File: src/rtl/parking_pkg.sv
// +--------------------------------------------------------------------+
// | parking_pkg : shared types and sensor encodings for the parking    |
// | lot counter.                                          Rev 1.0      |
// +--------------------------------------------------------------------+
`default_nettype none

package parking_pkg;

   typedef enum logic [2:0] {
      IDLE   = 3'd0,
      EN1    = 3'd1,
      EN2    = 3'd2,
      EN3    = 3'd3,
      EX1    = 3'd4,
      EX2    = 3'd5,
      EX3    = 3'd6,
      RESYNC = 3'd7
   } gate_state_t;

   typedef enum logic [1:0] {
      EVT_NONE  = 2'd0,
      EVT_ENTER = 2'd1,
      EVT_EXIT  = 2'd2
   } gate_evt_t;

   // Sensor pair encodings, written as {outer, inner}
   localparam logic [1:0] S_CLEAR = 2'b00;
   localparam logic [1:0] S_OUTER = 2'b10;
   localparam logic [1:0] S_BOTH  = 2'b11;
   localparam logic [1:0] S_INNER = 2'b01;

endpackage

`default_nettype wire

File: src/rtl/parking_gate_fsm.sv
// +--------------------------------------------------------------------+
// | parking_gate_fsm : classifies one gate's beam sequence as a car    |
// | entry or exit.                                        Rev 1.0      |
// +--------------------------------------------------------------------+
`default_nettype none

module parking_gate_fsm
   import parking_pkg::*;
(
   input  logic      clk,
   input  logic      reset,
   input  logic      outer,
   input  logic      inner,
   output logic      enter_pulse,
   output logic      exit_pulse,
   output gate_evt_t evt
);

   logic [1:0]  w_in;
   gate_state_t r_state;
   gate_state_t w_next;
   gate_evt_t   w_evt;
   logic        r_enter;
   logic        r_exit;

   assign w_in = {outer, inner};

   always_comb begin
      w_next = r_state;
      w_evt  = EVT_NONE;
      case (r_state)
         IDLE: begin
            case (w_in)
               S_OUTER: w_next = EN1;
               S_INNER: w_next = EX1;
               S_BOTH:  w_next = RESYNC;
               default: w_next = IDLE;
            endcase
         end
         EN1: begin
            case (w_in)
               S_OUTER: w_next = EN1;
               S_BOTH:  w_next = EN2;
               S_CLEAR: w_next = IDLE;
               default: w_next = RESYNC;
            endcase
         end
         EN2: begin
            case (w_in)
               S_BOTH:  w_next = EN2;
               S_INNER: w_next = EN3;
               S_OUTER: w_next = EN1;
               default: w_next = RESYNC;
            endcase
         end
         EN3: begin
            case (w_in)
               S_INNER: w_next = EN3;
               S_BOTH:  w_next = EN2;
               S_CLEAR: begin
                  w_next = IDLE;
                  w_evt  = EVT_ENTER;
               end
               default: w_next = RESYNC;
            endcase
         end
         EX1: begin
            case (w_in)
               S_INNER: w_next = EX1;
               S_BOTH:  w_next = EX2;
               S_CLEAR: w_next = IDLE;
               default: w_next = RESYNC;
            endcase
         end
         EX2: begin
            case (w_in)
               S_BOTH:  w_next = EX2;
               S_OUTER: w_next = EX3;
               S_INNER: w_next = EX1;
               default: w_next = RESYNC;
            endcase
         end
         EX3: begin
            case (w_in)
               S_OUTER: w_next = EX3;
               S_BOTH:  w_next = EX2;
               S_CLEAR: begin
                  w_next = IDLE;
                  w_evt  = EVT_EXIT;
               end
               default: w_next = RESYNC;
            endcase
         end
         default: begin
            // Wait for a fully clear gate before trusting the sensors again
            w_next = (w_in == S_CLEAR) ? IDLE : RESYNC;
         end
      endcase
   end

   always_ff @(posedge clk) begin
      if (reset) begin
         r_state <= IDLE;
         r_enter <= 1'b0;
         r_exit  <= 1'b0;
      end else begin
         r_state <= w_next;
         r_enter <= (w_evt == EVT_ENTER);
         r_exit  <= (w_evt == EVT_EXIT);
      end
   end

   assign enter_pulse = r_enter;
   assign exit_pulse  = r_exit;
   assign evt         = w_evt;

endmodule

`default_nettype wire

File: src/rtl/parking_lot_counter_multi.sv
// +--------------------------------------------------------------------+
// | parking_lot_counter_multi : multi-gate saturating occupancy        |
// | counter. Optional macro SYNC_INPUTS_EN adds 2-flop input sync.     |
// | Rev 1.0                                                            |
// +--------------------------------------------------------------------+
`default_nettype none

module parking_lot_counter_multi
   import parking_pkg::*;
#(
   parameter  int NUM_GATES = 2,
   parameter  int CAPACITY  = 16,
   localparam int CNT_W     = $clog2(CAPACITY + 1)
) (
   input  logic                 clk,
   input  logic                 reset,
   input  logic [NUM_GATES-1:0] outer,
   input  logic [NUM_GATES-1:0] inner,
   output logic [CNT_W-1:0]     car_count,
   output logic                 full,
   output logic                 empty,
   output logic [NUM_GATES-1:0] enter_pulse,
   output logic [NUM_GATES-1:0] exit_pulse,
   output logic                 count_err
);

   localparam int SW = CNT_W + 2;
   localparam logic signed [SW-1:0] c_cap_s = SW'(CAPACITY);

   logic [NUM_GATES-1:0] w_outer;
   logic [NUM_GATES-1:0] w_inner;

`ifdef SYNC_INPUTS_EN
   logic [NUM_GATES-1:0] r_outer_s1, r_outer_s2;
   logic [NUM_GATES-1:0] r_inner_s1, r_inner_s2;

   always_ff @(posedge clk) begin
      if (reset) begin
         r_outer_s1 <= '0;
         r_outer_s2 <= '0;
         r_inner_s1 <= '0;
         r_inner_s2 <= '0;
      end else begin
         r_outer_s1 <= outer;
         r_outer_s2 <= r_outer_s1;
         r_inner_s1 <= inner;
         r_inner_s2 <= r_inner_s1;
      end
   end

   assign w_outer = r_outer_s2;
   assign w_inner = r_inner_s2;
`else
   assign w_outer = outer;
   assign w_inner = inner;
`endif

   gate_evt_t w_evt [NUM_GATES];

   generate
      for (genvar g = 0; g < NUM_GATES; g++) begin : g_gate
         parking_gate_fsm u_gate (
            .clk         (clk),
            .reset       (reset),
            .outer       (w_outer[g]),
            .inner       (w_inner[g]),
            .enter_pulse (enter_pulse[g]),
            .exit_pulse  (exit_pulse[g]),
            .evt         (w_evt[g])
         );
      end
   endgenerate

   logic [SW-1:0]        w_n_enter;
   logic [SW-1:0]        w_n_exit;
   logic signed [SW-1:0] w_sum;
   logic [CNT_W-1:0]     w_count_nxt;
   logic                 w_err_evt;
   logic [CNT_W-1:0]     r_count;
   logic                 r_err;

   always_comb begin
      w_n_enter = '0;
      w_n_exit  = '0;
      for (int g = 0; g < NUM_GATES; g++) begin
         if (w_evt[g] == EVT_ENTER) w_n_enter = w_n_enter + SW'(1);
         if (w_evt[g] == EVT_EXIT)  w_n_exit  = w_n_exit  + SW'(1);
      end
   end

   // Net all gates first, then clamp, so a simultaneous in/out at a limit is not an error
   always_comb begin
      w_sum       = $signed({2'b00, r_count}) + $signed(w_n_enter) - $signed(w_n_exit);
      w_count_nxt = w_sum[CNT_W-1:0];
      w_err_evt   = 1'b0;
      if (w_sum < 0) begin
         w_count_nxt = '0;
         w_err_evt   = 1'b1;
      end else if (w_sum > c_cap_s) begin
         w_count_nxt = CNT_W'(CAPACITY);
         w_err_evt   = 1'b1;
      end
   end

   always_ff @(posedge clk) begin
      if (reset) begin
         r_count <= '0;
         r_err   <= 1'b0;
      end else begin
         r_count <= w_count_nxt;
         r_err   <= r_err | w_err_evt;
      end
   end

   assign car_count = r_count;
   assign count_err = r_err;
   assign full      = (r_count == CNT_W'(CAPACITY));
   assign empty     = (r_count == '0);

endmodule

`default_nettype wire

File: config.mk
export PLATFORM = asap7
export DESIGN_NAME = parking_lot_counter_multi
export DESIGN_NICKNAME = d
export VERILOG_FILES = /design/src/rtl/parking_pkg.sv /design/src/rtl/parking_gate_fsm.sv /design/src/rtl/parking_lot_counter_multi.sv
export SDC_FILE = /design/constraint.sdc
export NUM_CORES = 1
export LEC_CHECK = 0
export ABC_AREA = 0
export ABC_CLOCK_PERIOD_IN_PS = 920
export BUFFER_PORTS_ARGS = -buffer_cell BUFx4_ASAP7_75t_R
export CORE_UTILIZATION = 55
export CORNER = BC
export CTS_CLUSTER_SIZE = 8
export DETAILED_ROUTE_END_ITERATION = 16
export MAX_ROUTING_LAYER = M5
export PLACE_DENSITY = 0.85
export RECOVER_POWER = 25
export SLEW_MARGIN = 10
export SYNTH_ARGS = -nofsm -noshare
export SYNTH_HDL_FRONTEND = slang
export SYNTH_SLANG_ARGS = --single-unit
File: constraint.sdc
# times in ps, capacitances in fF
create_clock -name clk -period 920 [get_ports clk]
set_clock_uncertainty 15 [all_clocks]
set_input_delay 184 -clock clk [delete_from_list [all_inputs] [get_ports clk]]
set_output_delay 184 -clock clk [all_outputs]
set_load 1 [all_outputs]
## Word level (Yosys, flattened, before mapping)

Index checks and enable logic that the tools add are counted.

- Word-level logic and storage cells: 77
- Memories: 0
- Input bits: 6
- Bits in latches: 0
- Memory bits (read-only): 0
- Output and inout bits: 12
- RAM bits: 0
- Register bits after elaboration: 16

- Shifts and indexed selects: 0
- Equality and inequality tests: 23
- Multiplexer cells: 31
- Div/mod/pow operators: 0
- Reduce and logical (&&, ||, !) cells: 7
- Multipliers: 0
- Add/sub/neg operators: 4
- Bitwise gates (word level): 1
- Magnitude comparators: 2

Operator list:

| operator | count |
|---|---|
| 3-bit case mux with 3 select lines | 12 |
| 3-bit case mux with 7 select lines | 2 |
| 3-bit equality test, second input constant | 6 |
| 7-bit by 1-bit adder with 7-bit output, second input constant | 2 |
| 7-bit two-way mux | 2 |
| 2-bit equality test, second input constant | 6 |
| 3-bit by 2-bit equality test with 1-bit output, second input constant | 4 |
| 2-bit case mux with 3 select lines | 2 |
| 2-bit by 1-bit equality test with 1-bit output, second input constant | 4 |
| 2-bit case mux with 2 select lines | 2 |
| 6-bit by 7-bit adder with 7-bit output | 1 |
| 7-bit by 6-bit > comparator with 1-bit output, second input constant | 1 |
| 7-bit by 1-bit < comparator with 1-bit output, second input constant | 1 |
| 7-bit subtractor | 1 |
| 3-bit by 1-bit equality test with 1-bit output, second input constant | 2 |
| 3-bit zero test | 2 |
| 1-bit two-way mux | 6 |
| 3-bit two-way mux | 2 |
| 5-bit equality test, second input constant | 1 |
| 5-bit zero test | 1 |
| 5-bit two-way mux | 1 |
| 2-bit zero test | 2 |
| 2-bit two-way mux | 2 |
| 3-bit OR reduction | 1 |
| other kinds (2) | 2 |

## Logic depth before layout (Yosys ltp)

Gate-level depths: netlist of the first run.

- Word-level depth: 13
- Gate-level depth with buffers: 14
- Mapped depth without buffers: 13

## Modules after synthesis

A second synthesis of the first run with hierarchy kept.

- Cells, all modules: 163
- Area total of the unflattened synthesis: 19.770 µm²

Modules (own cells, without submodules):

| module | area an instance (µm²) | sequential area each (µm²) | cells each | instances |
|---|---|---|---|---|
| parking_gate_fsm | 6.007 | 1.458 | 51 | 2 |
| parking_lot_counter_multi | 7.757 | 1.750 | 61 | 1 |

## Worst setup path before layout of the first run

Ideal clock, no wire load.

- Kind: input port to flip-flop
- Start: in inner[1]
- End: reg r_count[1] (netlist: car_count[1])
- Setup slack: 398.0 ps
- Buffers on the path: 1
- Stages on the path: 13
- Library setup time: 15.2 ps
- Data arrival time: 491.8 ps
- Required time: 889.8 ps
- Path through: BUFx3 > OR5x2 > OR2x2 > FAx1 > INVx1 > FAx1 > NOR2x1 > AND2x2 > AO32x1 > XNOR2x2 > AND2x2 > AND4x1 > OA211x2

- Longest elaborated chain between the ends: 9
- Elaborated cells between the ends (all ways): 13
- Classes of those cells: add/sub: 2; order compare: 2; eq/ne: 2; mux: 5; reduce/logical: 2

RTL lines:

| what | line | RTL |
|---|---|---|
| start, declared | parking_lot_counter_multi.sv:18 | `input logic [NUM_GATES-1:0] inner,` |
| 2-bit zero test (*) | parking_gate_fsm.sv:57, parking_gate_fsm.sv:84 |  |
| 1-bit two-way mux or 2-bit two-way mux (tied branches) | parking_gate_fsm.sv:57, parking_gate_fsm.sv:84 |  |
| 2-bit case mux with 2 select lines (*) | parking_gate_fsm.sv:31 | `case (r_state)` |
| 2-bit by 1-bit equality test with 1-bit output | parking_lot_counter_multi.sv:86 | `if (w_evt[g] == EVT_ENTER) w_n_enter = w_n_enter + SW'(1);` |
| 7-bit two-way mux | parking_lot_counter_multi.sv:86 |  |
| 6-bit by 7-bit adder with 7-bit output | parking_lot_counter_multi.sv:93 | `w_sum = $signed({2'b00, r_count}) + $signed(w_n_enter) - $signed(w_n_exit);` |
| 7-bit subtractor (*) | parking_lot_counter_multi.sv:93 |  |
| 7-bit by 1-bit < comparator with 1-bit output or 7-bit by 6-bit > comparator with 1-bit output (tied branches) | parking_lot_counter_multi.sv:96, parking_lot_counter_multi.sv:99 |  |
| 3-bit OR reduction (no source line) | n/a |  |
| end signal, assigned | parking_lot_counter_multi.sv:110 | `r_count <= w_count_nxt;` |
| end, declared | parking_lot_counter_multi.sv:79 | `logic [CNT_W-1:0] r_count;` |

Every way passes the cells marked *; elsewhere a longest branch is shown, timed or not.
A chain may end at the register's enable or synchronous reset.

## Final worst setup path of the first run

- Start: in outer[0]
- End: reg r_count[2] (netlist: car_count[2])

- Longest elaborated chain between the ends: 11
- Elaborated cells between the ends (all ways): 17
- Classes of those cells: add/sub: 4; order compare: 2; eq/ne: 2; mux: 7; reduce/logical: 2

RTL lines:

| what | line | RTL |
|---|---|---|
| start, declared | parking_lot_counter_multi.sv:17 | `input logic [NUM_GATES-1:0] outer,` |
| 2-bit zero test (*) | parking_gate_fsm.sv:57, parking_gate_fsm.sv:84 |  |
| 1-bit two-way mux or 2-bit two-way mux (tied branches) | parking_gate_fsm.sv:57, parking_gate_fsm.sv:84 |  |
| 2-bit case mux with 2 select lines (*) | parking_gate_fsm.sv:31 |  |
| 2-bit by 1-bit equality test with 1-bit output | parking_lot_counter_multi.sv:86 |  |
| 1-bit two-way mux | parking_lot_counter_multi.sv:86 |  |
| 7-bit by 1-bit adder with 7-bit output | parking_lot_counter_multi.sv:86 |  |
| 7-bit two-way mux | parking_lot_counter_multi.sv:86 |  |
| 6-bit by 7-bit adder with 7-bit output | parking_lot_counter_multi.sv:93 |  |
| 7-bit subtractor (*) | parking_lot_counter_multi.sv:93 |  |
| 7-bit by 1-bit < comparator with 1-bit output or 7-bit by 6-bit > comparator with 1-bit output (tied branches) | parking_lot_counter_multi.sv:96, parking_lot_counter_multi.sv:99 |  |
| 3-bit OR reduction (no source line) | n/a |  |

Marks and branches as above.

==> impl_metrics.env, run 1 <==
export IMPL_p_per_area_nw_per_um2=4680
export IMPL_synth_top_area_cell="DFFHQNx1"
export IMPL_ys_seq_elements=16
export IMPL_rsz0062_at_grt="no"
export IMPL_arrival_ps=542
export IMPL_grt_pass1_wl_um=551
export IMPL_gp_congestion=0.540
export IMPL_ant_nets=0
export IMPL_setup_viol=0
export IMPL_ys_async_sr_fraction_pct=0
export IMPL_dr_total_vias=1409
export IMPL_crit_fanout=13
export IMPL_drive_gt1_share_pct=35.8
export IMPL_hold_depth=3
export IMPL_track_usage_pct=8.28
export IMPL_synth_distinct_cells=35
export IMPL_reg2regPathDepth=13
export IMPL_clk_pin_slew_ps=20
export IMPL_drt_wl_total_um=321
export IMPL_cp_start_kind="input port"
export IMPL_cts_resized=0
export IMPL_crit_type="in2reg"
export IMPL_finalSetupTns_ps=0
export IMPL_ir_drop_v=0.00145
export IMPL_htree_levels=1
export IMPL_finalCritPeriodShare_pct=57.9
export IMPL_postSynthAreaPerCell_sq_um=0.115
export IMPL_dr_pass1_iters=3
export IMPL_dp_hpwl_um=256
export IMPL_cts_sinks=16
export IMPL_synth_cells=171
export IMPL_grt_max_degree=14
export IMPL_drt_initial_drc_count=56
export IMPL_max_freq_mhz=1880
export IMPL_syn_nets=179
export IMPL_rows=21
export IMPL_grt_overflow=0
export IMPL_die_w_um=7.99
export IMPL_outcome="complete, no violations"
export IMPL_clkLatencyLatePin_ps=32
export IMPL_finalPower_uw=99.6
export IMPL_drt_drc_violations_left=0
export IMPL_finalHoldViolCount=0
export IMPL_power_leakage_uw=0.0131
export IMPL_yosysTopAreaCellShare_pct=23.7
export IMPL_fin_nets=183
export IMPL_synth_seq_area_share_pct=23.7
export IMPL_ys_warn_count=1
export IMPL_cts_buffer_depth=2
export IMPL_worst_slew_pin_slew_ps=87.0
export IMPL_diodes=0
export IMPL_postCtsSetupBuffers=0
export IMPL_post_route_min_period_ps=532
export IMPL_ys_flop_type="DFFHQNx1"
export IMPL_post_drt_wl_per_cell_um=1.49
export IMPL_root_buffer="BUFx2"
export IMPL_port_buffers=17
export IMPL_max_cap_viol_count=0
export IMPL_hold_worst_slack_ps=39.1
export IMPL_worstSetupEndpointType="flip-flop"
export IMPL_synthToLayoutAreaGrowth_pct=7.99
export IMPL_max_slew_margin_pct=72.8
export IMPL_postCtsHoldBufs=0
export IMPL_synth_area_leaders="DFFHQNx1 (24%), NOR2x1 (6.7%), OA21x2 (5.7%), XNOR2x2 (5.7%), INVx1 (5.5%)"
export IMPL_vias_per_cell=6.55
export IMPL_io_pins=18
export IMPL_grt_pass1_vias=1331
export IMPL_crit_required_ps=930
export IMPL_slew_viol_final=0
export IMPL_fp_dieH_um=7.99
export IMPL_synth_area_sq_um=19.7
export IMPL_dieArea_sq_um=63.8
export IMPL_hp_class="reg2reg"
export IMPL_cts_tree="done"
export IMPL_cts_inserted_buffers=3
export IMPL_core_sq_um=33.7
export IMPL_start_util_pct=58.5
[through the flow]
step                      worst slack (ps)  util [%]  cell area (sq um)  cells
final                                  388      63.2               21.3    215
after global routing                   379      63.2               21.3    215
after CTS                              390      63.3               21.3    215
after detailed placement               350      62.6               21.1    212
after global placement                 360      62.6               21.1    212
after floorplan                        398         -               19.7    171
[layout make-up]
| type | instances | area (sq um) |
|---|---|---|
| timing repair buffer | 17 | 1.71 |
| fill | 180 | 12.4 |
| inverter | 28 | 1.30 |
| tap | 42 | 1.22 |
| multi-input combinational | 109 | 12.2 |
| clock buffer | 3 | 0.219 |
| sequential | 16 | 4.67 |
[cells in the final DEF, fill, tap and decap left out, types with 2 or more instances in the layout]
master	Yosys	layout
AO22x1	4	4
OR4x1	2	2
AO32x1	5	5
NOR2x1	15	15
AOI21x1	2	2
XOR2x2	4	4
OAI21x1	3	3
OR5x1	2	2
NAND2x1	6	6
INVx2	2	2
AND4x1	2	2
OA21x2	11	11
OA211x2	7	7
OR5x2	2	2
AND2x2	4	4
AND3x1	5	5
AND5x1	3	3
INVx1	25	25
OR3x1	8	8
OR2x2	2	2
DFFHQNx1	16	16
BUFx2	10	4
XNOR2x2	7	7
FAx1	2	2
AO21x1	7	7
BUFx4	0	16
[cell usage after synthesis, types with 5 or more instances]
cell type / n
INVx1: 25
DFFHQNx1: 16
NOR2x1: 15
OA21x2: 11
BUFx2: 10
OR3x1: 8
AO21x1: 7
OA211x2: 7
XNOR2x2: 7
NAND2x1: 6
AND3x1: 5
AO32x1: 5
BUFx3: 5
[registers in the layout, summed over array words and instances (netlist names)]
register,flops
g_gate.u_gate.r_state,6
count_err,1
g_gate.u_gate.exit_pulse,2
g_gate.u_gate.enter_pulse,2
car_count,5
[kinds of logic after synthesis]
group | after synthesis | synth area share (%)
simple gates | 51 | 24.1
buf+inv | 46 | 14.6
compound gates | 43 | 25.1
flops | 16 | 23.7
xor+xnor | 12 | 9.84
fa+ha+maj | 3 | 2.74
[critical path, stage by stage]
cell	delay [ps]
BUFx2	22
OR5x1	48
NOR2x1	17
FAx1	65
INVx1	22
FAx1	34
NOR2x1	22
AND2x2	21
AO32x1	22
XNOR2x2	22
AND2x2	15
AND4x1	24
OA211x2	20
[path summary, 6_finish.rpt]
check	startpoint	to	slack, ps
max	outer[0]	car_count[2]	388
min	count_err	count_err	39
max reg2reg	g_gate[1].u_gate.r_state[2]	car_count[1]	491
min reg2reg	count_err	count_err	39
[routing by layer]
metal  track usage (%)  part of all wire (%)  vias up  wire length, um
M4                1.33                   6.2       17               20
M7                   -                     0        -                0
M6                   -                     0        0                0
M2                13.9                    39      741              124
M3                13.6                    53       74              170
M1                   -                     -      577                -
M5                1.66                   1.9        0                6
[power by group]
part	switching, uW	internal [uW]	total, uW
Sequential	7.57	32.6	40.1
Clock	7.88	4.45	12.3
Combinational	20.6	26.5	47.1
Power figures use the tool's default switching activity.
==> inputs of run 2 (changes only) <==
ABC_AREA = 1   (was 0)
ABC_CLOCK_PERIOD_IN_PS = 430   (was 920)
CORE_UTILIZATION = 53   (was 55)
PLACE_DENSITY = 0.86   (was 0.85)
clock period = 430 ps   (was 920 ps; I/O delays follow)
==> impl_metrics.env, run 2 <==
export IMPL_crit_type="in2reg"
export IMPL_power_leakage_uw=0.0155
export IMPL_cp_start_kind="input port"
export IMPL_yosysTopAreaCellShare_pct=21.9
export IMPL_port_buffers=17
export IMPL_core_sq_um=38.9
export IMPL_ys_async_sr_fraction_pct=0
export IMPL_num_fill_cells=218
export IMPL_cts_tree="done"
export IMPL_dr_total_vias=1332
export IMPL_root_buffer="BUFx2"
export IMPL_outcome="complete, no violations"
export IMPL_max_stage_delay_ps=58
export IMPL_htree_levels=1
export IMPL_synth_top_area_cell="DFFHQNx1"
export IMPL_reg2reg_from="g_gate[1].u_gate.r_state[0]"
export IMPL_ir_drop_v=0.00443
export IMPL_slew_viol_final=0
export IMPL_synthTopCellsByCount="INVx1 (31), NOR2x1 (20), DFFHQNx1 (16)"
export IMPL_syn_nets=189
export IMPL_synth_seq_area_share_pct=21.9
export IMPL_setup_viol=0
export IMPL_dr_pass1_iters=3
export IMPL_grt_pass1_wl_um=541
export IMPL_track_usage_pct=7.88
export IMPL_cts_inserted_buffers=3
export IMPL_finalHoldViolCount=0
export IMPL_finalSetupTns_ps=0
export IMPL_start_util_pct=54.7
export IMPL_drt_initial_drc_count=1
export IMPL_grt_max_degree=9
export IMPL_rsz0062_at_grt="no"
export IMPL_final_common_cell="INVx1"
export IMPL_synth_area_leaders="DFFHQNx1 (22%), NOR2x1 (8.2%), INVx1 (6.4%), OAI21x1 (6.0%), NAND2x1 (4.9%)"
export IMPL_synth_area_sq_um=21.3
export IMPL_max_cap_viol_count=0
export IMPL_synthToLayoutAreaGrowth_pct=11.4
export IMPL_die_w_um=8.34
export IMPL_postCtsSetupBuffers=0
export IMPL_p_per_area_nw_per_um2=12100
export IMPL_cts_sinks=16
export IMPL_clkLatencyLatePin_ps=32
export IMPL_diodes=0
export IMPL_reg2regPathDepth=17
export IMPL_postCtsHoldBufs=0
export IMPL_mostFrequentLayoutCells="INVx1 (31), NOR2x1 (20), BUFx4 (17), DFFHQNx1 (16), NAND2x1 (12)"
export IMPL_clk_pin_slew_ps=19
export IMPL_drt_wl_total_um=293
export IMPL_crit_chain="BUFx4 -> NOR3x1 -> NAND2x2 -> NOR2x1 -> FAx1 -> INVx1 -> FAx1 -> INVx1 -> NOR2x1 -> AO21x1 -> XNOR2x2 -> AND3x1 -> AND2x2 -> OAI21x1 -> INVx2 -> OAI21x1 -> NOR2x1"
export IMPL_synth_distinct_cells=33
export IMPL_vias_per_cell=5.53
export IMPL_post_drt_wl_per_cell_um=1.22
export IMPL_grt_pass1_vias=1327
export IMPL_worstSetupEndpointType="flip-flop"
export IMPL_finalCritPeriodShare_pct=91.5
export IMPL_worst_slew_pin_slew_ps=66.8
export IMPL_max_slew_margin_pct=79.1
export IMPL_io_pins=18
export IMPL_fin_nets=205
export IMPL_ant_nets=0
export IMPL_cts_buffer_depth=2
export IMPL_grt_overflow=0
export IMPL_largest_register="g_gate.u_gate.r_state"
export IMPL_cpMaxStageDelayCell="FAx1"
export IMPL_fp_dieH_um=8.34
export IMPL_crit_start="inner[1]"
export IMPL_synth_cells=181
export IMPL_ys_warn_count=1
export IMPL_gp_congestion=0.556
export IMPL_reg2reg_to="car_count[0]"
export IMPL_drive_gt1_share_pct=35.4
export IMPL_ff2ff_setup_slack_ps=40
export IMPL_hold_depth=2
export IMPL_ys_seq_elements=16
export IMPL_crit_fanout=6
export IMPL_arrival_ps=400
export IMPL_drt_drc_violations_left=0
export IMPL_hold_start="count_err"
export IMPL_hp_class="reg2reg"
export IMPL_ys_flop_type="DFFHQNx1"
export IMPL_synth_most_common_cell="INVx1"
export IMPL_post_route_min_period_ps=394
export IMPL_crit_top_cell="NOR2x1"
export IMPL_worstHoldEndpoint="count_err"
export IMPL_finalPower_uw=287
export IMPL_cts_resized=0
export IMPL_dieArea_sq_um=69.5
export IMPL_postSynthAreaPerCell_sq_um=0.118
export IMPL_crit_required_ps=437
export IMPL_largest_reg_flops=6
export IMPL_dp_hpwl_um=260
export IMPL_rows=23
export IMPL_max_freq_mhz=2540
## run 2: final cells by class
cell class | count | area [sq um] | share of cell area (%)
Multi-Input combinational cell | 120 | 13.8 | 58.2
Sequential cell | 16 | 4.67 | 19.7
Timing Repair Buffer | 22 | 2.14 | 9.04
Inverter | 34 | 1.55 | 6.52
Tap cell | 46 | 1.34 | 5.65
Clock buffer | 3 | 0.219 | 0.922
## run 2: metrics by stage
step                area [sq um]  std cells  setup slack [ps]  hold slack, ps  utilization (%)
floorplan                   21.3        181              3.40            31.6                -
global placement            23.7        238              7.19            32.7             60.8
detailed placement          23.7        238            -0.215            33.0             60.8
CTS                         23.9        241              36.6            33.1             61.4
global route                23.7        241              21.4            34.4             61.0
finish                      23.7        241              36.5            32.7             61.0
## run 2: worst max-delay path by stage
stage | endpoint | slack (ps) | depth (start not counted)
floorplan | car_count[0] | 3 | 17
global placement | car_count[0] | 7 | 17
detailed placement | car_count[1] | -0.2 | 17
CTS | car_count[1] | 37 | 17
global route | car_count[1] | 21 | 17
finish | car_count[0] | 36 | 17
## run 2: power by group
group	internal [uW]	leakage, uW	switching (uW)	total, uW
registers	70.2	0.00260	14.7	84.9
clock network	9.52	0.000130	16.4	25.9
logic	89.4	0.0128	87.1	176
total	169	0.0155	118	287
## run 2: cells by family (layout without fill, tap and decap cells)
kind of cell    after synthesis  count (layout)  synth area share (%)
fa+ha+maj                     2               2                  1.92
flops                        16              16                  21.9
simple gates                 66              66                  34.0
buf+inv                      45              59                  12.6
xor+xnor                     11              11                  8.36
compound gates               41              41                  21.2
## run 2: worst max-delay path, delay by kind of cell
| family | cells | cell delay [ps] |
|---|---|---|
| fa+ha+maj | 2 | 81 |
| buf+inv | 4 | 62 |
| compound gates | 3 | 42 |
| simple gates | 7 | 103 |
| xor+xnor | 1 | 23 |
## run 2: per-layer routing
layer  wire [um]  track usage [%]  part of all wire [%]  vias to the layer above
M6             0                -                     0                        0
M5            10             2.60                   3.4                        0
M3           147             12.4                    50                       50
M2           115             13.5                    39                      682
M4            19            0.907                   6.5                       10
M7             0                -                     0                        -
M1             -                -                     -                      590
==> inputs of run 3 (changes only) <==
ABC_CLOCK_PERIOD_IN_PS = 487   (was 430)
CORE_UTILIZATION = 55   (was 53)
PLACE_DENSITY = 0.85   (was 0.86)
clock period = 487 ps   (was 430 ps; I/O delays follow)
==> impl_metrics.env, run 3 (synthesized netlist as in run 2, its figures left out) <==
export IMPL_outcome="complete, no violations"
export IMPL_cts_tree="done"
export IMPL_drive_gt1_share_pct=33.3
export IMPL_p_per_area_nw_per_um2=11200
export IMPL_drt_wl_total_um=328
export IMPL_reg2reg_to="car_count[3]"
export IMPL_critPathTopFamily="simple AND/OR/NAND/NOR gates"
export IMPL_rsz0062_at_grt="no"
export IMPL_grt_pass1_wl_um=601
export IMPL_worst_slew_pin_slew_ps=66.2
export IMPL_dr_pass1_iters=2
export IMPL_rows=22
export IMPL_finalHoldViolCount=0
export IMPL_ant_nets=0
export IMPL_max_slew_margin_pct=79.3
export IMPL_dr_total_vias=1377
export IMPL_port_buffers=17
export IMPL_max_stage_delay_ps=56
export IMPL_slew_viol_final=0
export IMPL_cpMaxStageDelayCell="FAx1"
export IMPL_crit_buf_inv=4
export IMPL_max_cap_viol_count=0
export IMPL_drt_drc_violations_left=0
export IMPL_use_m3_pct=15.5
export IMPL_cts_resized=0
export IMPL_cts_sinks=16
export IMPL_m2_usage_pct=14.0
export IMPL_setup_viol=0
export IMPL_mostFrequentLayoutCells="INVx1 (31), NOR2x1 (21), BUFx4 (17), DFFHQNx1 (16), NAND2x1 (14)"
export IMPL_finalCritPeriodShare_pct=87.2
export IMPL_reg2reg_from="g_gate[1].u_gate.r_state[0]"
export IMPL_grt_pass1_vias=1393
export IMPL_ir_drop_v=0.00405
export IMPL_grt_max_degree=10
export IMPL_clk_pin_slew_ps=21
export IMPL_num_fill_cells=215
export IMPL_place_area_sq_um=23.3
export IMPL_fp_dieH_um=8.22
export IMPL_core_sq_um=36.6
export IMPL_synthToLayoutAreaGrowth_pct=10.0
export IMPL_postLayoutCellArea_sq_um=23.4
export IMPL_reg2regPathDepth=17
export IMPL_dieArea_sq_um=67.6
export IMPL_gp_congestion=0.532
export IMPL_grt_m4_usage_pct=1.78
export IMPL_ff2ff_setup_slack_ps=76
export IMPL_largest_register="g_gate.u_gate.r_state"
export IMPL_start_util_pct=58.2
export IMPL_final_core_util_pct=64.0
export IMPL_clkLatencyLatePin_ps=33
export IMPL_diodes=0
export IMPL_power_leakage_uw=0.0150
export IMPL_finalSetupTns_ps=0
export IMPL_largest_reg_flops=6
export IMPL_crit_start="inner[1]"
export IMPL_crit_cells=17
export IMPL_htree_levels=1
export IMPL_track_usage_pct=9.00
export IMPL_postCtsHoldBufs=0
export IMPL_crit_top_cell="NOR2x1"
export IMPL_cts_buffer_depth=2
export IMPL_vias_per_cell=5.83
export IMPL_crit_fanout=6
export IMPL_drt_initial_drc_count=3
export IMPL_arrival_ps=432
export IMPL_crit_chain="BUFx4 -> NOR2x1 -> NAND3x2 -> OR2x4 -> FAx1 -> INVx1 -> FAx1 -> INVx1 -> NOR2x1 -> AO21x1 -> XNOR2x2 -> AND3x1 -> AND2x2 -> OAI21x1 -> INVx2 -> OAI21x1 -> NOR2x1"
export IMPL_post_drt_wl_per_cell_um=1.39
export IMPL_grt_overflow=0
export IMPL_busiest_layer="M3"
export IMPL_crit_end="car_count[3]"
export IMPL_cp_start_kind="input port"
export IMPL_worstSetupEndpointType="flip-flop"
export IMPL_io_pins=18
export IMPL_max_freq_mhz=2360
export IMPL_hp_class="reg2reg"
export IMPL_crit_required_ps=495
export IMPL_cts_inserted_buffers=3
export IMPL_dp_hpwl_um=291
export IMPL_final_common_cell="INVx1"
export IMPL_postCtsSetupBuffers=0
export IMPL_fin_nets=201
export IMPL_post_route_min_period_ps=424
export IMPL_crit_type="in2reg"
export IMPL_root_buffer="BUFx2"
export IMPL_die_w_um=8.22
==> run 3: cell count changes in the layout (fill, tap and decap cells not counted), sizes merged <==
cell,previous run,this run
BUF,25,22
==> run 3: worst min-delay path, cell delays in order, from the launching register on <==
cell and delay, ps:
DFFHQNx1 38, AND2x2 16, AOI21x1 7
==> run 3: layout make-up <==
| type | instances | area, sq um | area share [%] |
|---|---|---|---|
| Clock buffer | 4 | 0.335 | 1.43 |
| Multi-Input combinational cell | 120 | 13.8 | 58.8 |
| Inverter | 34 | 1.55 | 6.60 |
| Sequential cell | 16 | 4.67 | 19.9 |
| Timing Repair Buffer | 18 | 1.82 | 7.78 |
| Tap cell | 44 | 1.28 | 5.48 |
==> run 3: worst min path at each step <==
stage                      to      start  slack, ps  cells after the start
CTS                 count_err  count_err         33                      2
floorplan           count_err  count_err         32                      2
global route        count_err  count_err         36                      2
global placement    count_err  count_err         32                      2
finish              count_err  count_err         33                      2
detailed placement  count_err  count_err         33                      2
==> run 3: stage by stage <==
stage / hold WS [ps] / power, uW / setup slack [ps] / instances
finish: 32.8 / 262 / 62.5 / 236
global route: 35.6 / 272 / 51.3 / 236
CTS: 33.3 / 264 / 72.0 / 236
detailed placement: 32.8 / 235 / 35.0 / 232
global placement: 32.4 / 232 / 45.1 / 232
floorplan: 31.6 / 213 / 49.0 / 181
==> run 3: power by group <==
group / internal (uW) / total, uW / switching (uW)
Clock: 13.3 / 29.9 / 16.6
Sequential: 61.9 / 75.1 / 13.2
Combinational: 78.5 / 157 / 78.5
==> run 3: routing by layer <==
metal	routed length [um]	vias to the layer above	share of wire, %
M1	-	581	-
M2	118	732	36
M3	176	51	54
M4	25	13	7.6
M5	8	0	2.4
M6	0	0	0
M7	0	-	0
